This design was run with modified .lib files in place of the original ASAP7 PDK's. Gate delays, capacitances and power were changed (see the excerpt below), so these are not the results of the original ASAP7. The PDK's .lef, .gds and wire RC files are unchanged.

### config.mk
export PLATFORM = asap7
export DESIGN_NAME = seg7_scan_display
export DESIGN_NICKNAME = d
export VERILOG_FILES = /design/src/rtl/seg7_scan_display.sv
export SDC_FILE = /design/constraint.sdc
export NUM_CORES = 1
export LEC_CHECK = 0
export BC_NLDM_LIB_FILES = /design/modified/asap7sc7p5t_AO_RVT_FF_nldm_211120.lib /design/modified/asap7sc7p5t_INVBUF_RVT_FF_nldm_220122.lib /design/modified/asap7sc7p5t_OA_RVT_FF_nldm_211120.lib /design/modified/asap7sc7p5t_SIMPLE_RVT_FF_nldm_211120.lib /design/modified/asap7sc7p5t_SEQ_RVT_FF_nldm_220123.lib
export BUFFER_PORTS_ARGS = -buffer_cell BUFx2_ASAP7_75t_R
export CAP_MARGIN = 10
export CORE_MARGIN = 1
export CORE_UTILIZATION = 52
export CORNER = BC
export CTS_CLUSTER_DIAMETER = 5
export DETAILED_ROUTE_END_ITERATION = 10
export GPL_ROUTABILITY_DRIVEN = 0
export HOLD_SLACK_MARGIN = 10.0
export PLACE_DENSITY = 0.78
export SETUP_SLACK_MARGIN = 15.0
export SLEW_MARGIN = 20
export SYNTH_ARGS = -nofsm -noshare
export SYNTH_HDL_FRONTEND = slang
export SYNTH_SLANG_ARGS = --single-unit
### constraint.sdc
# times in ps, capacitances in fF
create_clock -name clk -period 150 [get_ports clk]
set_clock_uncertainty 5 [all_clocks]
set_input_delay 15 -clock clk [delete_from_list [all_inputs] [get_ports clk]]
set_output_delay 15 -clock clk [all_outputs]
set_load 1 [all_outputs]
### src/rtl/seg7_scan_display.sv
// -----------------------------------------------------------------------------
// seg7_scan_display
//
// Six-digit, time-multiplexed seven-segment driver for a common-anode display.
// It reads the BCD time digits from the clock core and shows them one digit at
// a time. The six digits are captured once per frame, so a frame never shows a
// time that changed part-way through the scan. Each digit slot opens with a
// short gap where every anode is off, which stops ghosting on the next digit.
// The minute or hour field blinks while that field is being set.
//
// Parameters
//   SCAN_DIV  : clk cycles per digit slot (>= 2)
//   BLANK_CYC : gap cycles at the start of each slot, all anodes off
//               (0 .. SCAN_DIV-1)
//   BLINK_DIV : clk cycles per blink half-period (>= 1)
//   LZ_BLANK  : 1 shows a leading zero in hour_10 as a blank digit
//
// Ports
//   clk              : display scan clock
//   clr_n            : synchronous active-low reset
//   sec_01 .. hour_10: BCD time digits from the clock core (live)
//   blink_min        : minute field being set, blink min_10/min_01
//   blink_hour       : hour field being set, blink hour_10/hour_01
//   an_n[5:0]        : digit anodes, active-low, at most one low
//   seg_n[6:0]       : segments {g,f,e,d,c,b,a}, active-low
//   dp_n             : decimal point used as colon, active-low
// -----------------------------------------------------------------------------
module seg7_scan_display #(
    parameter int SCAN_DIV  = 1000,
    parameter int BLANK_CYC = 16,
    parameter int BLINK_DIV = 250000,
    parameter int LZ_BLANK  = 1
) (
    input  logic       clk,
    input  logic       clr_n,
    input  logic [3:0] sec_01,
    input  logic [3:0] sec_10,
    input  logic [3:0] min_01,
    input  logic [3:0] min_10,
    input  logic [3:0] hour_01,
    input  logic [3:0] hour_10,
    input  logic       blink_min,
    input  logic       blink_hour,
    output logic [5:0] an_n,
    output logic [6:0] seg_n,
    output logic       dp_n
);

    localparam int SCAN_W  = (SCAN_DIV  > 1) ? $clog2(SCAN_DIV)  : 1;
    localparam int BLINK_W = (BLINK_DIV > 1) ? $clog2(BLINK_DIV) : 1;

    localparam logic [SCAN_W-1:0]  SCAN_LAST  = SCAN_W'(SCAN_DIV - 1);
    localparam logic [BLINK_W-1:0] BLINK_LAST = BLINK_W'(BLINK_DIV - 1);
    localparam logic               LZ_EN      = (LZ_BLANK != 0);

    // Slot numbering: the anode bit and the snapshot nibble share the index.
    localparam logic [2:0] SLOT_SEC_01  = 3'd0;
    localparam logic [2:0] SLOT_SEC_10  = 3'd1;
    localparam logic [2:0] SLOT_MIN_01  = 3'd2;
    localparam logic [2:0] SLOT_MIN_10  = 3'd3;
    localparam logic [2:0] SLOT_HOUR_01 = 3'd4;
    localparam logic [2:0] SLOT_HOUR_10 = 3'd5;

    localparam logic [5:0] AN_ALL_OFF  = 6'h3F;
    localparam logic [6:0] SEG_ALL_OFF = 7'h7F;

    // BCD to active-low segment code; non-BCD values show a dash.
    function automatic logic [6:0] seg_decode(input logic [3:0] digit);
        logic [6:0] code;
        case (digit)
            4'd0:    code = 7'h40;
            4'd1:    code = 7'h79;
            4'd2:    code = 7'h24;
            4'd3:    code = 7'h30;
            4'd4:    code = 7'h19;
            4'd5:    code = 7'h12;
            4'd6:    code = 7'h02;
            4'd7:    code = 7'h78;
            4'd8:    code = 7'h00;
            4'd9:    code = 7'h10;
            default: code = 7'h3F;
        endcase
        return code;
    endfunction

    logic [SCAN_W-1:0]  scan_cnt_r;
    logic [2:0]         idx_r;
    logic [BLINK_W-1:0] blink_cnt_r;
    logic               phase_r;
    logic [23:0]        snap_r;

    logic               scan_last_s;
    logic               frame_last_s;
    logic               in_gap_s;
    logic [3:0]         digit_s;
    logic               is_min_s;
    logic               is_hour_s;
    logic               blank_s;
    logic               colon_s;
    logic [5:0]         an_nxt_s;
    logic [6:0]         seg_nxt_s;
    logic               dp_nxt_s;

    assign scan_last_s  = (scan_cnt_r == SCAN_LAST);
    assign frame_last_s = scan_last_s && (idx_r == SLOT_HOUR_10);

    // The gap compare only exists when a gap is configured.
    generate
        if (BLANK_CYC > 0) begin : g_gap
            localparam logic [SCAN_W-1:0] BLANK_LIM = SCAN_W'(BLANK_CYC);
            assign in_gap_s = (scan_cnt_r < BLANK_LIM);
        end else begin : g_no_gap
            assign in_gap_s = 1'b0;
        end
    endgenerate

    // Select the snapshot nibble for the current slot.
    always_comb begin
        digit_s = 4'd0;
        case (idx_r)
            SLOT_SEC_01:  digit_s = snap_r[3:0];
            SLOT_SEC_10:  digit_s = snap_r[7:4];
            SLOT_MIN_01:  digit_s = snap_r[11:8];
            SLOT_MIN_10:  digit_s = snap_r[15:12];
            SLOT_HOUR_01: digit_s = snap_r[19:16];
            SLOT_HOUR_10: digit_s = snap_r[23:20];
            default:      digit_s = 4'd0;
        endcase
    end

    assign is_min_s  = (idx_r == SLOT_MIN_01)  || (idx_r == SLOT_MIN_10);
    assign is_hour_s = (idx_r == SLOT_HOUR_01) || (idx_r == SLOT_HOUR_10);

    // Blink uses the live field-select inputs; only the digits are frozen.
    assign blank_s = (!phase_r && ((is_min_s && blink_min) || (is_hour_s && blink_hour)))
                  || (LZ_EN && (idx_r == SLOT_HOUR_10) && (digit_s == 4'd0));

    assign colon_s = ((idx_r == SLOT_HOUR_01) || (idx_r == SLOT_MIN_01))
                  && phase_r && !blank_s;

    // Next output values, registered below so outputs lag state by one cycle.
    always_comb begin
        an_nxt_s  = AN_ALL_OFF;
        seg_nxt_s = SEG_ALL_OFF;
        dp_nxt_s  = 1'b1;
        if (in_gap_s) begin
            an_nxt_s  = AN_ALL_OFF;
            seg_nxt_s = SEG_ALL_OFF;
            dp_nxt_s  = 1'b1;
        end else begin
            an_nxt_s = ~(6'b00_0001 << idx_r);
            if (blank_s) begin
                seg_nxt_s = SEG_ALL_OFF;
                dp_nxt_s  = 1'b1;
            end else begin
                seg_nxt_s = seg_decode(digit_s);
                dp_nxt_s  = ~colon_s;
            end
        end
    end

    // Slot counter, digit index and the once-per-frame digit snapshot.
    always_ff @(posedge clk) begin
        if (!clr_n) begin
            scan_cnt_r <= '0;
            idx_r      <= 3'd0;
            snap_r     <= 24'd0;
        end else if (scan_last_s) begin
            scan_cnt_r <= '0;
            if (frame_last_s) begin
                idx_r  <= 3'd0;
                snap_r <= {hour_10, hour_01, min_10, min_01, sec_10, sec_01};
            end else begin
                idx_r  <= idx_r + 3'd1;
                snap_r <= snap_r;
            end
        end else begin
            scan_cnt_r <= scan_cnt_r + SCAN_W'(1);
            idx_r      <= idx_r;
            snap_r     <= snap_r;
        end
    end

    // Blink half-period counter; phase 1 is the visible half.
    always_ff @(posedge clk) begin
        if (!clr_n) begin
            blink_cnt_r <= '0;
            phase_r     <= 1'b1;
        end else if (blink_cnt_r == BLINK_LAST) begin
            blink_cnt_r <= '0;
            phase_r     <= ~phase_r;
        end else begin
            blink_cnt_r <= blink_cnt_r + BLINK_W'(1);
            phase_r     <= phase_r;
        end
    end

    // Output registers.
    always_ff @(posedge clk) begin
        if (!clr_n) begin
            an_n  <= AN_ALL_OFF;
            seg_n <= SEG_ALL_OFF;
            dp_n  <= 1'b1;
        end else begin
            an_n  <= an_nxt_s;
            seg_n <= seg_nxt_s;
            dp_n  <= dp_nxt_s;
        end
    end

endmodule

### asap7_excerpts/config.mk
# Excerpt of asap7/config.mk
# A value set with ?= is a default, which the design's own settings replace.
export DONT_USE_CELLS          = *x1p*_ASAP7* *xp*_ASAP7*
export DONT_USE_CELLS          += SDF* ICG*
export IO_PLACER_H             ?= M4
export IO_PLACER_V             ?= M5
export PLACE_DENSITY ?= 0.60
export MIN_ROUTING_LAYER       ?= M2
export MIN_CLK_ROUTING_LAYER   ?= M4
export MAX_ROUTING_LAYER       ?= M7
### asap7_excerpts/tech.lef
# Excerpt of asap7/lef/asap7_tech_1x_201209.lef
LAYER M2
  TYPE ROUTING ;
  DIRECTION HORIZONTAL ;
  WIDTH 0.018 ;
  PITCH 0.045 0.036 ;
END M2
LAYER M3
  TYPE ROUTING ;
  DIRECTION VERTICAL ;
  PITCH 0.036 ;
  WIDTH 0.018 ;
END M3
LAYER M4
  TYPE ROUTING ;
  DIRECTION HORIZONTAL ;
  PITCH 0.048 ;
  WIDTH 0.024 ;
END M4
LAYER M5
  TYPE ROUTING ;
  DIRECTION VERTICAL ;
  PITCH 0.048 ;
  WIDTH 0.024 ;
END M5
LAYER M6
  TYPE ROUTING ;
  DIRECTION HORIZONTAL ;
  PITCH 0.064 ;
  WIDTH 0.032 ;
END M6
LAYER M7
  TYPE ROUTING ;
  DIRECTION VERTICAL ;
  PITCH 0.064 ;
  WIDTH 0.032 ;
  TYPE ROUTING ;
  DIRECTION VERTICAL ;
END M7
# Excerpt of asap7/lef/asap7sc7p5t_28_R_1x_220121a.lef
SITE asap7sc7p5t
  CLASS CORE ;
  SIZE 0.054 BY 0.270 ;
END asap7sc7p5t
### asap7_excerpts/setRC.tcl
# Excerpt of asap7/setRC.tcl
# kohm/um and fF/um, for estimates until the routed wires are extracted.
set_layer_rc -layer M2 -resistance 4.62311E-02 -capacitance 1.84542E-01
set_layer_rc -layer M3 -resistance 3.63251E-02 -capacitance 1.53955E-01
set_layer_rc -layer M4 -resistance 2.03083E-02 -capacitance 1.89434E-01
set_layer_rc -layer M5 -resistance 1.93005E-02 -capacitance 1.71593E-01
set_layer_rc -layer M6 -resistance 1.18619E-02 -capacitance 1.76146E-01
set_layer_rc -layer M7 -resistance 1.25311E-02 -capacitance 1.47030E-01
set_wire_rc -signal -resistance 3.23151E-02 -capacitance 1.73323E-01
set_wire_rc -clock -resistance 5.13971E-02 -capacitance 1.44549E-01
### asap7_excerpts/modified/cells.lib
/* Modified .lib (not the original ASAP7 values) */
/* Excerpt of the modified library that the flow read. It holds, for a selection of cell families,
   the type with the most total area after synthesis of the first run. It also covers part of the
   worst setup path after synthesis of the first run. Some of that path's arcs have their delay
   table, with only the index points near the path's slews and loads. Further tables are examples,
   with their first few index points only. Units and nominal conditions, the same in each file, are
   given once. Other cells, attributes and tables are omitted. */
/* /design/modified/asap7sc7p5t_AO_RVT_FF_nldm_211120.lib (modified) */
library (asap7sc7p5t_AO_RVT_FF_nldm_211120) {
  delay_model : table_lookup;
  capacitive_load_unit (1,ff);
  leakage_power_unit : "1pW";
  time_unit : "1ps";
  voltage_unit : "1V";
  nom_voltage : 0.77;
  lu_table_template (delay_template_7x7_x1) {
    variable_1 : input_net_transition;
    variable_2 : total_output_net_capacitance;
  }
  cell (AO21x1_ASAP7_75t_R) {
    area : 0.08748;
    leakage_power () {
      value : 119.742;
    }
    pin (Y) {
      direction : output;
      function : "(A1 * A2) + (B)";
      max_capacitance : 46.08;
      timing () {
        related_pin : "A1";
        timing_sense : positive_unate;
        timing_type : combinational;
        cell_rise (delay_template_7x7_x1) {
          index_1 ("5, 10, 20");
          index_2 ("0.72, 1.44, 2.88");
          values ( \
            "6.39886, 7.57931, 9.69368", \
            "6.85448, 8.03686, 10.1484", \
            "7.60885, 8.81286, 10.9469" \
          );
        }
      }
    }
    pin (A1) {
      direction : input;
      capacitance : 0.620008;
      rise_capacitance : 0.620008;
      fall_capacitance : 0.611597;
    }
    pin (A2) {
      direction : input;
      capacitance : 0.634173;
      rise_capacitance : 0.634173;
      fall_capacitance : 0.634001;
    }
    pin (B) {
      direction : input;
      capacitance : 0.634463;
      rise_capacitance : 0.626818;
      fall_capacitance : 0.634463;
    }
  }
}
/* /design/modified/asap7sc7p5t_INVBUF_RVT_FF_nldm_220122.lib (modified) */
library (asap7sc7p5t_INVBUF_RVT_FF_nldm_211120) {
  lu_table_template (delay_template_7x7_x1) {
    variable_1 : input_net_transition;
    variable_2 : total_output_net_capacitance;
  }
  cell (BUFx2_ASAP7_75t_R) {
    area : 0.0729;
    leakage_power () {
      value : 77.411;
    }
    pin (Y) {
      direction : output;
      function : "A";
      max_capacitance : 92.16;
      timing () {
        related_pin : "A";
        timing_sense : positive_unate;
        timing_type : combinational;
        cell_rise (delay_template_7x7_x1) {
          index_1 ("5, 10, 20");
          index_2 ("1.44, 2.88");
          values ( \
            "8.72644, 10.2991", \
            "9.775, 11.3437", \
            "11.6332, 13.1921" \
          );
        }
      }
    }
    pin (A) {
      direction : input;
      capacitance : 0.755925;
      rise_capacitance : 0.755925;
      fall_capacitance : 0.755485;
    }
  }
  cell (INVx1_ASAP7_75t_R) {
    area : 0.04374;
    leakage_power () {
      value : 28.7023;
    }
    pin (Y) {
      direction : output;
      function : "!A";
      max_capacitance : 46.08;
      timing () {
        related_pin : "A";
        timing_sense : negative_unate;
        timing_type : combinational;
        cell_rise (delay_template_7x7_x1) {
          index_1 ("5, 10, 20");
          index_2 ("0.72, 1.44, 2.88");
          values ( \
            "4.11845, 5.68443, 8.75088", \
            "5.29046, 7.01793, 10.0706", \
            "6.94907, 9.24368, 12.8594" \
          );
        }
      }
    }
    pin (A) {
      direction : input;
      capacitance : 0.608507;
      rise_capacitance : 0.608473;
      fall_capacitance : 0.608507;
    }
  }
}
/* /design/modified/asap7sc7p5t_OA_RVT_FF_nldm_211120.lib (modified) */
library (asap7sc7p5t_OA_RVT_FF_nldm_211120) {
  lu_table_template (delay_template_7x7_x1) {
    variable_1 : input_net_transition;
    variable_2 : total_output_net_capacitance;
  }
  power_lut_template (power_template_7x7_x1) {
    variable_1 : input_transition_time;
    variable_2 : total_output_net_capacitance;
  }
  cell (OA211x2_ASAP7_75t_R) {
    area : 0.11664;
    leakage_power () {
      value : 90.0934;
    }
    pin (Y) {
      direction : output;
      function : "(A1 * B * C) + (A2 * B * C)";
      max_capacitance : 92.16;
      timing () {
        related_pin : "A1";
        timing_sense : positive_unate;
        timing_type : combinational;
        cell_rise (delay_template_7x7_x1) {
          index_1 ("5, 10");
          index_2 ("1.44, 2.88, 5.76");
          values ( \
            "14.1321, 16.2378, 19.7155", \
            "15.1685, 17.2043, 20.6988" \
          );
        }
      }
      internal_power () {
        related_pin : "C";
        when : "(!A1 * A2 * B)";
        rise_power (power_template_7x7_x1) {
          index_1 ("5, 10, 20");
          index_2 ("1.44, 2.88");
          values ( \
            "0.193497, 0.198555", \
            "0.191702, 0.19659", \
            "0.189475, 0.193604" \
          );
        }
      }
    }
    pin (A1) {
      direction : input;
      capacitance : 0.698104;
      rise_capacitance : 0.692264;
      fall_capacitance : 0.698104;
    }
    pin (A2) {
      direction : input;
      capacitance : 0.735841;
      rise_capacitance : 0.735386;
      fall_capacitance : 0.735841;
    }
    pin (B) {
      direction : input;
      capacitance : 0.563752;
      rise_capacitance : 0.563752;
      fall_capacitance : 0.555075;
    }
    pin (C) {
      direction : input;
      capacitance : 0.576967;
      rise_capacitance : 0.576967;
      fall_capacitance : 0.566493;
    }
  }
}
/* /design/modified/asap7sc7p5t_SIMPLE_RVT_FF_nldm_211120.lib (modified) */
library (asap7sc7p5t_SIMPLE_RVT_FF_nldm_250407) {
  lu_table_template (delay_template_7x7) {
    variable_1 : input_net_transition;
    variable_2 : total_output_net_capacitance;
  }
  power_lut_template (power_template_7x7) {
    variable_1 : input_transition_time;
    variable_2 : total_output_net_capacitance;
  }
  cell (AND2x4_ASAP7_75t_R) {
    area : 0.1458;
    pin (Y) {
      direction : output;
      function : "(A * B)";
      max_capacitance : 184.32;
      timing () {
        related_pin : "B";
        timing_sense : positive_unate;
        timing_type : combinational;
        cell_rise (delay_template_7x7) {
          index_1 ("5, 10, 20");
          index_2 ("2.88, 5.76, 11.52");
          values ( \
            "8.99149, 10.5889, 13.351", \
            "9.92403, 11.519, 14.281", \
            "11.5741, 13.1784, 15.9395" \
          );
        }
      }
    }
    pin (A) {
      direction : input;
      capacitance : 1.09444;
      rise_capacitance : 1.09444;
      fall_capacitance : 1.07251;
    }
    pin (B) {
      direction : input;
      capacitance : 1.05468;
      rise_capacitance : 1.05281;
      fall_capacitance : 1.05468;
    }
  }
  cell (AND3x1_ASAP7_75t_R) {
    area : 0.08748;
    cell_leakage_power : 52.8755;
    leakage_power () {
      value : 52.8755;
    }
    pin (Y) {
      direction : output;
      function : "(A * B * C)";
      max_capacitance : 46.08;
    }
    pin (A) {
      direction : input;
      capacitance : 0.633722;
      rise_capacitance : 0.632849;
      fall_capacitance : 0.633722;
    }
    pin (B) {
      direction : input;
      capacitance : 0.594074;
      rise_capacitance : 0.594074;
      fall_capacitance : 0.583238;
    }
    pin (C) {
      direction : input;
      capacitance : 0.626054;
      rise_capacitance : 0.626054;
      fall_capacitance : 0.614474;
    }
  }
  cell (NAND2x1_ASAP7_75t_R) {
    area : 0.08748;
    cell_leakage_power : 97.8506;
    leakage_power () {
      value : 97.8506;
    }
    pin (Y) {
      direction : output;
      function : "(!A) + (!B)";
      max_capacitance : 46.08;
      timing () {
        related_pin : "A";
        timing_sense : negative_unate;
        timing_type : combinational;
        cell_rise (delay_template_7x7) {
          index_1 ("5, 10, 20");
          index_2 ("0.72, 1.44");
          values ( \
            "5.73866, 7.22033", \
            "6.95155, 8.44207", \
            "9.09778, 10.8713" \
          );
        }
      }
      internal_power () {
        related_pin : "B";
        rise_power (power_template_7x7) {
          index_1 ("5, 10, 20");
          index_2 ("0.72, 1.44");
          values ( \
            "0.173525, 0.189719", \
            "0.158265, 0.172315", \
            "0.15287, 0.161275" \
          );
        }
      }
    }
    pin (A) {
      direction : input;
      capacitance : 1.33794;
      rise_capacitance : 1.33794;
      fall_capacitance : 1.29618;
    }
    pin (B) {
      direction : input;
      capacitance : 1.33988;
      rise_capacitance : 1.33789;
      fall_capacitance : 1.33988;
    }
  }
  cell (NOR2x1_ASAP7_75t_R) {
    area : 0.08748;
    cell_leakage_power : 71.103;
    leakage_power () {
      value : 71.103;
    }
    pin (Y) {
      direction : output;
      function : "(!A * !B)";
      max_capacitance : 46.08;
      timing () {
        related_pin : "A";
        timing_sense : negative_unate;
        timing_type : combinational;
        cell_rise (delay_template_7x7) {
          index_1 ("5, 10, 20");
          index_2 ("0.72, 1.44");
          values ( \
            "5.83477, 7.45926", \
            "6.88282, 8.55916", \
            "8.23304, 10.2317" \
          );
        }
      }
    }
    pin (A) {
      direction : input;
      capacitance : 1.19838;
      rise_capacitance : 1.15803;
      fall_capacitance : 1.19838;
    }
    pin (B) {
      direction : input;
      capacitance : 1.21461;
      rise_capacitance : 1.21461;
      fall_capacitance : 1.21245;
    }
  }
  cell (OR3x1_ASAP7_75t_R) {
    area : 0.08748;
    cell_leakage_power : 112.122;
    leakage_power () {
      value : 112.122;
    }
    pin (Y) {
      direction : output;
      function : "(A) + (B) + (C)";
      max_capacitance : 46.08;
    }
    pin (A) {
      direction : input;
      capacitance : 0.581789;
      rise_capacitance : 0.581789;
      fall_capacitance : 0.580696;
    }
    pin (B) {
      direction : input;
      capacitance : 0.545736;
      rise_capacitance : 0.535299;
      fall_capacitance : 0.545736;
    }
    pin (C) {
      direction : input;
      capacitance : 0.575179;
      rise_capacitance : 0.563515;
      fall_capacitance : 0.575179;
    }
  }
  cell (OR5x1_ASAP7_75t_R) {
    area : 0.11664;
    pin (Y) {
      direction : output;
      function : "(A) + (B) + (C) + (D) + (E)";
      max_capacitance : 46.08;
      timing () {
        related_pin : "A";
        timing_sense : positive_unate;
        timing_type : combinational;
        cell_fall (delay_template_7x7) {
          index_1 ("10, 20, 40, 80");
          index_2 ("1.44, 2.88, 5.76");
          values ( \
            "15.6611, 18.4425, 23.0352", \
            "17.0159, 19.7914, 24.3819", \
            "19.7442, 22.5304, 27.1184", \
            "23.745, 26.5504, 31.2192" \
          );
        }
      }
    }
    pin (A) {
      direction : input;
      capacitance : 0.504933;
      rise_capacitance : 0.504933;
      fall_capacitance : 0.503238;
    }
    pin (B) {
      direction : input;
      capacitance : 0.465005;
      rise_capacitance : 0.454865;
      fall_capacitance : 0.465005;
    }
    pin (C) {
      direction : input;
      capacitance : 0.463222;
      rise_capacitance : 0.452589;
      fall_capacitance : 0.463222;
    }
    pin (D) {
      direction : input;
      capacitance : 0.463583;
      rise_capacitance : 0.452124;
      fall_capacitance : 0.463583;
    }
    pin (E) {
      direction : input;
      capacitance : 0.499868;
      rise_capacitance : 0.487679;
      fall_capacitance : 0.499868;
    }
  }
  cell (XOR2x2_ASAP7_75t_R) {
    area : 0.16038;
    cell_leakage_power : 195.573;
    leakage_power () {
      value : 195.573;
    }
    pin (Y) {
      direction : output;
      function : "(A * !B) + (!A * B)";
      max_capacitance : 92.16;
      timing () {
        related_pin : "B";
        timing_sense : non_unate;
        timing_type : combinational;
        cell_rise (delay_template_7x7) {
          index_1 ("5, 10, 20");
          index_2 ("1.44, 2.88");
          values ( \
            "15.4416, 17.1434", \
            "16.5049, 18.2116", \
            "18.429, 20.1342" \
          );
        }
      }
    }
    pin (A) {
      direction : input;
      capacitance : 1.35432;
      rise_capacitance : 1.24946;
      fall_capacitance : 1.35432;
    }
    pin (B) {
      direction : input;
      capacitance : 1.47117;
      rise_capacitance : 1.47117;
      fall_capacitance : 1.46227;
    }
  }
}
/* /design/modified/asap7sc7p5t_SEQ_RVT_FF_nldm_220123.lib (modified) */
library (asap7sc7p5t_SEQ_RVT_FF_nldm_220123) {
  lu_table_template (delay_template_7x7) {
    variable_1 : input_net_transition;
    variable_2 : total_output_net_capacitance;
  }
  power_lut_template (passive_power_template_7x1) {
    variable_1 : input_transition_time;
  }
  cell (DFFHQNx1_ASAP7_75t_R) {
    area : 0.2916;
    leakage_power () {
      value : 174.81;
    }
    pin (QN) {
      direction : output;
      function : "IQN";
      max_capacitance : 46.08;
      timing () {
        related_pin : "CLK";
        timing_sense : non_unate;
        timing_type : rising_edge;
        cell_fall (delay_template_7x7) {
          index_1 ("5, 10, 20");
          index_2 ("2.88, 5.76, 11.52");
          values ( \
            "27.4332, 33.2808, 43.034", \
            "28.4427, 34.2896, 44.0332", \
            "30.2312, 36.0801, 45.8436" \
          );
        }
      }
    }
    pin (CLK) {
      direction : input;
      capacitance : 0.485469;
      rise_capacitance : 0.481228;
      fall_capacitance : 0.485469;
      internal_power () {
        when : "(!D * !QN)";
        fall_power (passive_power_template_7x1) {
          index_1 ("5, 10, 20");
          values ( \
            "0.744537, 0.738527, 0.733178" \
          );
        }
      }
    }
    pin (D) {
      direction : input;
      capacitance : 0.577855;
      rise_capacitance : 0.577855;
      fall_capacitance : 0.575908;
    }
    ff (IQN,IQNN) {
      clocked_on : "CLK";
      next_state : "!D";
    }
  }
}
(results with the modified .lib)
* Use of the excerpt's cells after synthesis of the first run
Cells by type:
- DFFHQNx1 | number 70, area of all instances 20.412 µm²
- NAND2x1 | number 51, area of all instances 4.461 µm²
- OA211x2 | number 28, area of all instances 3.266 µm²
- OR3x1 | number 24, area of all instances 2.100 µm²
- AND3x1 | number 22, area of all instances 1.925 µm²
- BUFx2 | number 16, area of all instances 1.166 µm²
- XOR2x2 | number 7, area of all instances 1.123 µm²
- INVx1 | number 24, area of all instances 1.050 µm²
- AO21x1 | number 10, area of all instances 0.875 µm²
- NOR2x1 | number 8, area of all instances 0.700 µm²
- OR5x1 | number 2, area of all instances 0.233 µm²
- AND2x4 | number 1, area of all instances 0.146 µm²
- other types (17) | number 73, area of all instances 7.611 µm²
- all cells | number 336, area of all instances 45.067 µm²

* Slew, load and delay along the worst setup path after synthesis of the first run
OpenSTA, ideal clock, no wires.
Start of the path: path type flip-flop to flip-flop, launch clock arrival 0.0 ps
Arcs:
- DFFHQNx1 | arc CLK->QN, edge in and out rise->fall, slew at the input 0.0 ps, load capacitance 4.56 fF, arc delay 29.8 ps, arrival at the output 29.8 ps
- OR5x1 | arc A->Y, edge in and out fall->fall, slew at the input 21.5 ps, load capacitance 3.01 fF, arc delay 20.2 ps, arrival at the output 50.0 ps
- OR3x1 | arc C->Y, edge in and out fall->fall, slew at the input 12.5 ps, load capacitance 2.93 fF, arc delay 15.1 ps, arrival at the output 65.2 ps
- OR5x1 | arc E->Y, edge in and out fall->fall, slew at the input 10.4 ps, load capacitance 4.01 fF, arc delay 23.8 ps, arrival at the output 89.0 ps
- OR3x1 | arc C->Y, edge in and out fall->fall, slew at the input 15.1 ps, load capacitance 3.58 fF, arc delay 16.3 ps, arrival at the output 105.2 ps
- OR3x2 | arc C->Y, edge in and out fall->fall, slew at the input 12.0 ps, load capacitance 3.44 fF, arc delay 15.9 ps, arrival at the output 121.1 ps
- XOR2x2 | arc B->Y, edge in and out fall->rise, slew at the input 8.3 ps, load capacitance 1.05 fF, arc delay 15.7 ps, arrival at the output 136.8 ps
- AND2x4 | arc B->Y, edge in and out rise->rise, slew at the input 5.1 ps, load capacitance 0.58 fF, arc delay 7.7 ps, arrival at the output 144.6 ps
End of the path: arrival time 144.6 ps, data required time 135.3 ps, slack -9.3 ps

(results with the modified .lib)
==> results.rst, run 1 <==
.. list-table::
   :header-rows: 1

   * - Metric
     - Value
   * - Status
     - completed
   * - Post-layout min period
     - 140.4 ps
   * - Deepest level of the CTS H-tree
     - 3
   * - Num CTS Buffers
     - 9
   * - Clock transition at path regs
     - 19 ps
   * - Number of port buffers
     - 41
   * - Cell area after placement
     - 51.42 um2
   * - Top cell type by total area after synthesis
     - DFFHQNx1_ASAP7_75t_R
   * - Cell at the root of the clock tree
     - BUFx2_ASAP7_75t_R
   * - CORE AREA
     - 84.77 um2
   * - Data required time of the critical path
     - 172 ps
   * - Static Leak
     - between 0.04 and 0.05 uW
   * - Clock net sink count
     - 70
   * - Layout Area Growth over Synthesis
     - 35.26%
   * - Critical path arrival
     - between 150 and 200 ps
   * - Type of origin of the critical path
     - register
   * - Share of final-layout standard cells stronger than drive strength 1
     - 0.5312
   * - Seq cells post-synth
     - 70
   * - Cell types with the largest area share after synthesis
     - DFFHQNx1_ASAP7_75t_R (45%), NAND2x1_ASAP7_75t_R (9.9%), OA211x2_ASAP7_75t_R (7.2%), OR3x1_ASAP7_75t_R (4.7%), AND3x1_ASAP7_75t_R (4.3%)
   * - Utilization after layout
     - 0.7191
   * - Filler Cells Inserted
     - around 390
   * - Deepest clock path buffer count
     - 2
   * - Number of vias per cell after detailed routing
     - 6.242
   * - Post-route DRC
     - 0
   * - Ports placed on the boundary
     - 42
   * - Average wire per standard cell
     - 1.563 um
   * - Drt first pass iters
     - 4
   * - Pin count of the biggest net entering global routing
     - 38
   * - ANT cells
     - 0
   * - Die height
     - 11.31 um
   * - Synth Area per Inst
     - 0.1341 um2
   * - Worst rel slew slack
     - 0.8398
   * - Total overflow reported by the global router
     - 0
   * - Yosys cell types
     - 29
   * - Post-synthesis async set-or-reset flop share
     - 0
   * - Count of mapped cells out of synthesis
     - 336
   * - Crit Path Max Fanout
     - 4
   * - Final cell count without fillers
     - 565
   * - Die W
     - 11.31 um
   * - Minimum setup slack after placement
     - 7.354 ps
   * - Number of nets in the finished design
     - 520
   * - Floorplan row count
     - 34
   * - Initial core utilization
     - 0.5317
   * - Setup TNS
     - 0 ps
   * - Number of warnings issued by yosys
     - 1
   * - Slew at the pin closest to its max-slew limit
     - 51.28 ps
   * - Syn Nets
     - 364
   * - Post-route cell area
     - 60.96 um2
   * - Area of the die
     - 127.9 um2
   * - Hold Crit Class
     - in2reg
   * - Total global-route track usage
     - 0.08635
   * - Cell count after placement
     - 452
   * - Maximum capacitance violations
     - 0
   * - Worst Slack Setup Final
     - 9.599 ps
   * - Maximum frequency from static timing analysis
     - 7122 MHz
   * - Vias
     - 3527
   * - Reg2Reg Depth
     - 7
   * - Endpoint class of the critical path
     - register
   * - Number of failing hold endpoints at the final stage
     - 0
   * - Total routed wirelength
     - 883 um
   * - Number of global-route vias before repair
     - 3284
   * - Worst setup path class
     - reg2reg
   * - Number of routed nets with antenna violations
     - 0
   * - Post-synth top area share
     - 0.4529
   * - Global-route wire length before repair
     - 1421 um
   * - TritonCTS clock tree
     - built
   * - Final-report setup violation count
     - 0
   * - Unrepaired setup endpoints after global routing
     - true
   * - Initial detailed-routing violation count
     - 47
   * - HPWL after detailed placement
     - roughly 540 um
   * - Internal reg-to-reg setup slack
     - 10 ps
   * - Power per standard cell area
     - 19320 nW/um2
   * - Latest clock arrival within the worst-skew pair
     - 33 ps
   * - Final period utilization
     - 0.9360
   * - Max Slew Vio Count
     - 0
   * - Register area share after synthesis
     - 0.4529
   * - Combined area of all synthesized cells
     - roughly 45 um2
   * - Primary flip-flop cell chosen by synthesis mapping
     - DFFHQNx1_ASAP7_75t_R
   * - Worst Hold Depth
     - 4
   * - Peak supply drop
     - 0.005459 V
routing by layer:
metal	vias to the layer above	routed length (um)	global-route usage
M7	-	0	0
M3	181	444	0.1747
M5	0	27	0.02765
M6	0	0	0
M4	29	74	0.02409
M2	1850	336	0.1954
M1	1467	-	-
layout by cell type (no fill, tap or decap), drive strengths merged:
cell	Yosys	routed
NOR3	1	2
NOR2	8	8
AND3	23	23
AO32	1	1
DFFHQN	70	70
OR2	16	16
AND4	6	6
BUF	17	173
OAI22	1	1
INV	24	27
NAND2	51	51
XNOR2	1	1
OA211	28	28
OA21	4	5
AOI21	2	2
OR5	2	2
AO221	1	1
AO22	1	1
OR4	9	9
AOI211	3	3
AND2	16	16
AO21	10	10
XOR2	7	7
OR3	25	25
OAI21	9	9
sequential cells by signal, indices dropped and copies added, names as in the netlist:
signal,count
dp_n,1
blink_cnt_r,18
phase_r,1
idx_r,3
seg_n,7
snap_r,24
scan_cnt_r,10
an_n,6
area by class of cell:
type | instances | area (um2) | area share
Clock inverter | 3 | 0.2770 | 0.004544
Timing Repair Buffer | 160 | 12.85 | 0.2107
Clock buffer | 13 | 1.123 | 0.01842
Inverter | 24 | 1.123 | 0.01842
Tap cell | 68 | 1.983 | 0.03253
Multi-Input combinational cell | 227 | 23.17 | 0.3801
Sequential cell | 70 | 20.44 | 0.3353
per-stage QoR:
stage / hold WS [ps] / total power, uW
3_5_place_dp: 24.51 / 794.8
4_1_cts: 11.57 / 1174
6_report: 10.40 / 1178
3_3_place_gp: 24.23 / 793.9
5_1_grt: 11.12 / 1205
2_1_floorplan: 18.50 / 775.9
power breakdown:
group	internal, uW	switching (uW)	total (uW)
logic	44.7	36.7	81.4
clock network	112	260	372
registers	721	3.71	724
path summary, 6_finish.rpt:
path / from / endpoint
setup reg to reg: blink_cnt_r[4]$_SDFF_PP0_ / blink_cnt_r[15]$_SDFF_PP0_
setup / recovery: blink_cnt_r[4]$_SDFF_PP0_ / blink_cnt_r[15]$_SDFF_PP0_
hold reg to reg: phase_r$_SDFFE_PN1P_ / dp_n$_SDFF_PP1_
hold / removal: clr_n / phase_r$_SDFFE_PN1P_
cells in the mapped netlist (6+ instances only):
cell type	instances
OR4x1_ASAP7_75t_R	9
INVx1_ASAP7_75t_R	24
OA211x2_ASAP7_75t_R	28
AND3x1_ASAP7_75t_R	22
NAND2x1_ASAP7_75t_R	51
NOR2x1_ASAP7_75t_R	8
AND4x1_ASAP7_75t_R	6
AND2x2_ASAP7_75t_R	15
OR2x2_ASAP7_75t_R	16
DFFHQNx1_ASAP7_75t_R	70
AO21x1_ASAP7_75t_R	10
OR3x1_ASAP7_75t_R	24
XOR2x2_ASAP7_75t_R	7
BUFx2_ASAP7_75t_R	16
OAI21x1_ASAP7_75t_R	9
critical path, stage by stage, from the launching register on:
cell,delay (ps)
DFFHQNx1_ASAP7_75t_R,26
OR5x1_ASAP7_75t_R,20
OR3x1_ASAP7_75t_R,13
OR5x1_ASAP7_75t_R,16
OR3x2_ASAP7_75t_R,15
OR3x2_ASAP7_75t_R,16
XOR2x2_ASAP7_75t_R,16
AND2x4_ASAP7_75t_R,8
cell families (layout without fill, tap and decap cells):
logic type             count (synthesis)  in the layout  synth area share
buffers and inverters                 41            200           0.05112
flip-flops                            70             70            0.4529
AND/OR/NAND/NOR                      157            158            0.3145
AO/OA/AOI/OAI                         60             61            0.1530
XOR/XNOR                               8              8           0.02847
what timing repair did:
item	CTS	global route
gates cloned	2	1
setup endpoints to repair	26	32
hold buffers	78	0
hold endpoints to repair	43	0
gates resized for setup	9	5
pin swaps	8	16
setup buffers	8	8
Power figures use the tool's default switching activity.
==> run 2: changes to the inputs <==
Settings changed: CORE_UTILIZATION 52 to 54, CTS_BUF_LIST from default to BUFx2_ASAP7_75t_R BUFx4_ASAP7_75t_R BUFx8_ASAP7_75t_R, PLACE_DENSITY 0.78 to 0.8, RECOVER_POWER from default to 100.
(results with the modified .lib)
==> run 2 against run 1 <==
Global-route usage is 0.28 points higher. Die area decreased by 3.1%. First-iteration DRC count grew 87%. Flip-flop and latch count unchanged. Clock power shrank 11%. Via count is 0.96% lower. Maximum frequency shrank 1.8%. Largest power group unchanged. Sequential share of layout area grew 0.63 points. Routed wire length shrank 1.1%. Count of clock-buffer cells in the layout down 4. Largest cell class unchanged. Critical path depth increased by 1.
==> results.rst, run 2 (synthesized netlist as in run 1, its figures left out) <==
.. list-table::
   :header-rows: 1

   * - Metric
     - Value
   * - Deepest clock path buffer count
     - 2 (unchanged)
   * - Area of the die
     - 124.0 um2 (-3.1%)
   * - Largest register by flop count
     - snap_r
   * - Share of final-layout standard cells stronger than drive strength 1
     - 0.5254 (-0.005832)
   * - Data required time of the critical path
     - 171 ps (about the same)
   * - Setup TNS
     - 0 ps (unchanged)
   * - Drt first pass iters
     - 4 (unchanged)
   * - Reg power frac
     - 0.640 (+0.025)
   * - Largest register FFs
     - 24 (unchanged)
   * - HPWL after detailed placement
     - 527.2 um (-2.7%)
   * - Final cell count without fillers
     - 559 (-1.1%)
   * - Die height
     - 11.14 um (-1.5%)
   * - Cell count after placement
     - 445 (-1.5%)
   * - Post-route cell area
     - 59.84 um2 (-1.8%)
   * - Slowest cell on crit path
     - DFFHQNx1_ASAP7_75t_R
   * - Final period utilization
     - 0.9532 (+0.01721)
   * - Average wire per standard cell
     - 1.562 um (about the same)
   * - Reg2Reg Depth
     - 8 (+1)
   * - Worst setup path class
     - reg2reg
   * - Number of routed nets with antenna violations
     - 0 (unchanged)
   * - Initial detailed-routing violation count
     - 88 (+87%)
   * - Worst Slack Setup Final
     - 7.018 ps (-2.582 ps)
   * - Power per standard cell area
     - 18930 nW/um2 (-2.0%)
   * - Number of nets in the finished design
     - 516 (-0.77%)
   * - Cell area after placement
     - 50.81 um2 (-1.2%)
   * - Total overflow reported by the global router
     - 0 (unchanged)
   * - CP Depth
     - 8 (+1)
   * - Floorplan row count
     - 33 (-2.9%)
   * - Vias
     - 3493 (-0.96%)
   * - Worst path cell trace
     - INVx1 -> BUFx2 -> AO21x1 -> OA211x2 -> OA21x2 -> AND3x1 -> AO221x1 -> OR2x2
   * - Global-route wire length before repair
     - 1448 um (+1.9%)
   * - Peak supply drop
     - 0.006087 V (+12%)
   * - Initial core utilization
     - 0.5575 (+0.02589)
   * - Crit Path Max Fanout
     - 6 (+2)
   * - Static Leak
     - 0.04511 uW (-3.5%)
   * - Worst rel slew slack
     - 0.8322 (-0.007584)
   * - Max stage delay on crit path
     - 29 ps (+3 ps)
   * - Endpoint class of the critical path
     - register
   * - Largest registers in the final layout
     - snap_r (24), blink_cnt_r (18), scan_cnt_r (10)
   * - Deepest level of the CTS H-tree
     - 3 (unchanged)
   * - Post-route DRC
     - 0 (unchanged)
   * - Final-report setup violation count
     - 0 (unchanged)
   * - Power Internal
     - 834.8 uW (-4.9%)
   * - Maximum frequency from static timing analysis
     - 6994 MHz (-1.8%)
   * - Latest clock arrival within the worst-skew pair
     - 34 ps (about the same)
   * - Total global-route track usage
     - 0.08911 (+0.002760)
   * - Num CTS Buffers
     - 9 (unchanged)
   * - Max Slew Vio Count
     - 0 (unchanged)
   * - Post-layout min period
     - 143.0 ps (+2.582 ps)
   * - Minimum setup slack after placement
     - 5.020 ps (-2.334 ps)
   * - Most common cell after layout, fill and taps aside
     - BUFx2_ASAP7_75t_R
   * - Net switching fraction of the power
     - 0.2631 (+0.008294)
   * - Worst Hold Depth
     - 4 (unchanged)
   * - Total routed wirelength
     - 873 um (-1.1%)
   * - Clock Power Share
     - 0.291 (-0.025)
   * - Slew at the pin closest to its max-slew limit
     - 53.71 ps (+2.427 ps)
   * - ANT cells
     - 0 (unchanged)
   * - Pin count of the biggest net entering global routing
     - 38 (unchanged)
   * - Reported net switching power
     - 298.0 uW (-0.68%)
   * - Ports placed on the boundary
     - 42 (unchanged)
   * - Cell at the root of the clock tree
     - BUFx2_ASAP7_75t_R
   * - Clock net sink count
     - 70 (unchanged)
   * - CORE AREA
     - 80.83 um2 (-4.6%)
   * - Filler Cells Inserted
     - 396 (+0.51%)
   * - Maximum capacitance violations
     - 0 (unchanged)
   * - Commonest cells after routing, fill and taps aside
     - BUFx2_ASAP7_75t_R (138), DFFHQNx1_ASAP7_75t_R (68), NAND2x1_ASAP7_75t_R (49)
   * - Die W
     - 11.14 um (-1.5%)
   * - Unrepaired setup endpoints after global routing
     - true
   * - Number of buffer and inverter stages on the critical path
     - 2 (+2)
   * - Clock transition at path regs
     - 19 ps (about the same)
   * - Critical path's top delay family
     - compound AO/OA/AOI/OAI gates
   * - Design Power
     - 1133 uW (-3.8%)
   * - Hold Crit Class
     - in2reg
   * - Status
     - completed
   * - Type of origin of the critical path
     - register
   * - Proportion of power drawn by combinational gates
     - 0.068 (about the same)
   * - Critical path arrival
     - 164 ps (+2 ps)
   * - Number of failing hold endpoints at the final stage
     - 0 (unchanged)
   * - Number of vias per cell after detailed routing
     - 6.249 (about the same)
   * - Number of port buffers
     - 41 (unchanged)
   * - TritonCTS clock tree
     - built
   * - Layout Area Growth over Synthesis
     - 32.77%
   * - Number of global-route vias before repair
     - 3380 (+2.9%)
[run 2: cell types whose count changed in the layout (fill, tap and decap cells not counted), sizes merged]
cell	change
BUF	-7
INV	+4
NOR3	-1
[run 2: power by group through the flow]
stage | clock network (uW) | logic [uW] | registers, uW
after detailed placement | 0 | 40.8 | 753
final | 330 | 77.3 | 726
after global placement | 0 | 40.4 | 753
after floorplan | 0 | 21.5 | 754
after CTS | 332 | 75.6 | 726
after global routing | 353 | 81.1 | 725
[run 2: metal layers]
metal  vias to the layer above  track usage  share of wire  routed length [um]
M2                        1819       0.1851           0.35                 309
M3                         181       0.1849           0.51                 449
M7                           -            0              0                   0
M6                           0            0              0                   0
M4                          36      0.03821          0.095                  83
M5                           0      0.02442          0.034                  30
M1                        1457            -              -                   -
[run 2: path summary, 6_finish.rpt]
kind,endpoint,start,slack (ps)
worst max-delay path,seg_n[1]$_SDFF_PP1_,idx_r[2]$_SDFFE_PN0P_,7
worst min-delay path,phase_r$_SDFFE_PN1P_,clr_n,11
worst max register to register,seg_n[1]$_SDFF_PP1_,idx_r[2]$_SDFFE_PN0P_,7
worst min register to register,dp_n$_SDFF_PP1_,phase_r$_SDFFE_PN1P_,22
[run 2: worst reg2reg max path, stage delays in order (launching register included)]
cell                  delay [ps]
DFFHQNx1_ASAP7_75t_R          29
INVx1_ASAP7_75t_R             14
BUFx2_ASAP7_75t_R             12
AO21x1_ASAP7_75t_R             7
OA211x2_ASAP7_75t_R           15
OA21x2_ASAP7_75t_R            20
AND3x1_ASAP7_75t_R            14
AO221x1_ASAP7_75t_R           11
OR2x2_ASAP7_75t_R              8
[run 2: layout make-up]
cell class	instances	area (um2)	area share
clock buffers	9	0.6561	0.01096
clock inverters	7	0.5249	0.008772
inverters	24	1.108	0.01852
multi-input cells	226	22.86	0.3821
flip-flops and latches	70	20.44	0.3416
well taps	66	1.925	0.03216
repair buffers	157	12.32	0.2059
[run 2: timing repair]
| action | in CTS | in global routing |
|---|---|---|
| pin swaps | 14 | 14 |
| cloned | 3 | 0 |
| resized for setup | 7 | 11 |
| endpoints found under the hold margin | 45 | 0 |
| hold buffers | 78 | 0 |
| endpoints found under the setup margin | 12 | 25 |
| setup buffers | 9 | 8 |
[run 2: through the flow]
| stage | hold WS (ps) | utilization |
|---|---|---|
| CTS | 11.73 | 0.7302 |
| detailed placement | 24.33 | 0.6286 |
| finish | 10.85 | 0.7403 |
| global placement | 24.19 | 0.6286 |
| global route | 11.99 | 0.7403 |
| floorplan | 18.50 | - |
==> run 3: changes to the inputs <==
Settings changed: PLACE_DENSITY 0.8 to 0.79.
(results with the modified .lib)
==> run 3 against run 2 <==
Flip-flop and latch count unchanged. Worst hold slack improved by 2.5 ps. Non-clock buffer count increased by 1. Die area unchanged. Critical path type unchanged. Clock power increased by 9.1%. Critical endpoint is now snap_r[8]$_SDFFE_PN0P_.
==> results.rst, run 3 (synthesized netlist as in run 1, its figures left out) <==
.. list-table::
   :header-rows: 1

   * - Metric
     - Value
   * - Average wire per standard cell
     - 1.601 um (+2.5%)
   * - R2R Path Start
     - scan_cnt_r[8]$_SDFF_PP0_
   * - CP startpoint
     - scan_cnt_r[8]$_SDFF_PP0_
   * - CORE AREA
     - 80.83 um2 (unchanged)
   * - Unrepaired setup endpoints after global routing
     - true
   * - Deepest level of the CTS H-tree
     - 3 (unchanged)
   * - Max Slew Vio Count
     - 0 (unchanged)
   * - Clock transition at path regs
     - 16 ps (-3 ps)
   * - Die W
     - 11.14 um (unchanged)
   * - Worst rel slew slack
     - 0.8327 (about the same)
   * - Most common cell type on the critical path
     - OR4x1_ASAP7_75t_R
   * - Number of global-route vias before repair
     - 3319 (-1.8%)
   * - Critical path arrival
     - 163 ps (about the same)
   * - Worst min-delay path endpoint
     - blink_cnt_r[2]$_SDFF_PP0_
   * - Number of port buffers
     - 41 (unchanged)
   * - Pin count of the biggest net entering global routing
     - 33 (-13%)
   * - Total global-route track usage
     - 0.09157 (+0.002463)
   * - Num CTS Buffers
     - 9 (unchanged)
   * - Clock net sink count
     - 70 (unchanged)
   * - Cell area after placement
     - 50.78 um2 (about the same)
   * - Final period utilization
     - 0.9484 (-0.004855)
   * - Die height
     - 11.14 um (unchanged)
   * - Worst Hold Depth
     - 5 (+1)
   * - Layout Area Growth over Synthesis
     - 33.26%
   * - Area of the die
     - 124.0 um2 (unchanged)
   * - Number of routed nets with antenna violations
     - 0 (unchanged)
   * - Utilization after layout
     - 0.7430 (+0.002705)
   * - Startpoint of the most critical hold path
     - clr_n
   * - End of the worst register-to-register path
     - snap_r[8]$_SDFFE_PN0P_
   * - Final-report setup violation count
     - 0 (unchanged)
   * - Deepest clock path buffer count
     - 2 (unchanged)
   * - Post-layout min period
     - 142.3 ps (-0.7283 ps)
   * - Slew at the pin closest to its max-slew limit
     - 53.55 ps (-0.1603 ps)
   * - Status
     - completed
   * - Maximum capacitance violations
     - 0 (unchanged)
   * - Ports placed on the boundary
     - 42 (unchanged)
   * - Endpoint class of the critical path
     - register
   * - Power per standard cell area
     - 19450 nW/um2 (+2.7%)
   * - Worst path cell trace
     - OR4x1 -> OR4x1 -> OR2x2 -> BUFx3 -> NAND2x1 -> OA211x2
   * - Hold slack
     - 13.37 ps (+2.520 ps)
   * - Total overflow reported by the global router
     - 0 (unchanged)
   * - Internal reg-to-reg setup slack
     - 8 ps (about the same)
   * - HPWL after detailed placement
     - 527.5 um (about the same)
   * - Largest registers in the final layout
     - snap_r (24), blink_cnt_r (18), scan_cnt_r (10)
   * - Type of origin of the critical path
     - register
   * - Worst setup path class
     - reg2reg
   * - Critical path's top delay family
     - simple AND/OR/NAND/NOR gates
   * - Peak supply drop
     - 0.005613 V (-7.8%)
   * - Post-route DRC
     - 0 (unchanged)
   * - Slowest cell on crit path
     - DFFHQNx1_ASAP7_75t_R
   * - Vias
     - 3585 (+2.6%)
   * - Floorplan row count
     - 33 (unchanged)
   * - Largest register FFs
     - 24 (unchanged)
   * - Total routed wirelength
     - 898 um (+2.9%)
   * - Drt first pass iters
     - 4 (unchanged)
   * - Global-route wire length before repair
     - 1471 um (+1.6%)
   * - Reg2Reg Depth
     - 6 (-2)
   * - Number of nets in the finished design
     - 518 (+0.39%)
   * - Hold Crit Class
     - in2reg
   * - Number of vias per cell after detailed routing
     - 6.390 (+2.3%)
   * - Latest clock arrival within the worst-skew pair
     - 32 ps (-2 ps)
   * - Cell at the root of the clock tree
     - BUFx2_ASAP7_75t_R
   * - Most common cell after layout, fill and taps aside
     - BUFx2_ASAP7_75t_R
   * - TritonCTS clock tree
     - built
   * - Data required time of the critical path
     - 171 ps (about the same)
   * - Initial core utilization
     - 0.5575 (unchanged)
   * - Filler Cells Inserted
     - 391 (-1.3%)
   * - Number of buffer and inverter stages on the critical path
     - 1 (-1)
   * - Commonest cells after routing, fill and taps aside
     - BUFx2_ASAP7_75t_R (138), DFFHQNx1_ASAP7_75t_R (67), NAND2x1_ASAP7_75t_R (48)
   * - Max stage delay on crit path
     - 30 ps (about the same)
   * - Number of failing hold endpoints at the final stage
     - 0 (unchanged)
   * - Initial detailed-routing violation count
     - 68 (-23%)
   * - ANT cells
     - 0 (unchanged)
   * - Static Leak
     - 0.04486 uW (-0.56%)
   * - Crit Path Max Fanout
     - 24 (+18)
   * - Largest register by flop count
     - snap_r
   * - Maximum frequency from static timing analysis
     - 7030 MHz (+0.51%)
   * - Share of final-layout standard cells stronger than drive strength 1
     - 0.5253 (about the same)
   * - Post-route cell area
     - 60.06 um2 (+0.37%)
==> run 3: cell count changes in the layout (fill, tap and decap cells not counted), sizes merged <==
cell / before / now
BUF: 166 / 170
INV: 31 / 28
NOR3: 1 / 2
==> run 3: metrics by stage <==
step / cells / setup slack [ps] / setup TNS, ps / total power [uW]
floorplan: 336 / -5.789 / -9.657 / 775.9
global placement: 444 / 8.690 / 0 / 793.5
detailed placement: 444 / 6.550 / 0 / 793.9
CTS: 550 / 9.219 / 0 / 1167
global route: 561 / 6.384 / 0 / 1193
finish: 561 / 7.746 / 0 / 1168
==> run 3: per-layer routing <==
layer / vias up / share of wire / wire (um) / global-route usage
M1: 1463 / - / - / -
M2: 1897 / 0.38 / 338 / 0.2013
M3: 189 / 0.51 / 456 / 0.1846
M4: 36 / 0.080 / 72 / 0.02482
M5: 0 / 0.035 / 31 / 0.03460
M6: 0 / 0 / 0 / 0
M7: - / 0 / 0 / 0
==> run 3: final cells by class <==
class	count	area, um2	share of cell area
multi-input combinational	227	23.01	0.3831
sequential	70	20.46	0.3406
timing repair buffer	158	12.12	0.2017
tap	66	1.925	0.03205
clock buffer	12	1.181	0.01966
inverter	24	1.137	0.01894
clock inverter	4	0.2333	0.003884
==> run 3: power by group <==
part | switching, uW | internal (uW) | leakage [uW] | total [uW]
Clock | 239 | 121 | 0.000870 | 360
Sequential | 3.10 | 722 | 0.0128 | 725
Combinational | 37.3 | 45.1 | 0.0312 | 82.4
==> run 3: worst max path at each step <==
stage	end	cells after the start	slack, ps
3_3_place_gp	blink_cnt_r[15]$_SDFF_PP0_	7	9
2_1_floorplan	blink_cnt_r[15]$_SDFF_PP0_	7	-6
4_1_cts	blink_cnt_r[15]$_SDFF_PP0_	7	9
5_1_grt	snap_r[8]$_SDFFE_PN0P_	6	6
3_5_place_dp	seg_n[2]$_SDFF_PP1_	7	7
6_report	snap_r[8]$_SDFFE_PN0P_	6	8
==> run 3: worst reg2reg max path: stages, from the launching register on <==
cell                  delay [ps]
DFFHQNx1_ASAP7_75t_R          30
OR4x1_ASAP7_75t_R             19
OR4x1_ASAP7_75t_R             18
OR2x2_ASAP7_75t_R             11
BUFx3_ASAP7_75t_R             19
NAND2x1_ASAP7_75t_R           20
OA211x2_ASAP7_75t_R           15
==> run 3: timing repair <==
action / in CTS / in global routing
setup buffers: 7 / 10
hold endpoints to repair: 40 / 0
gates resized for setup: 3 / 12
setup endpoints to repair: 10 / 34
gates cloned: 2 / 1
pin swaps: 4 / 6
hold buffers: 81 / 0
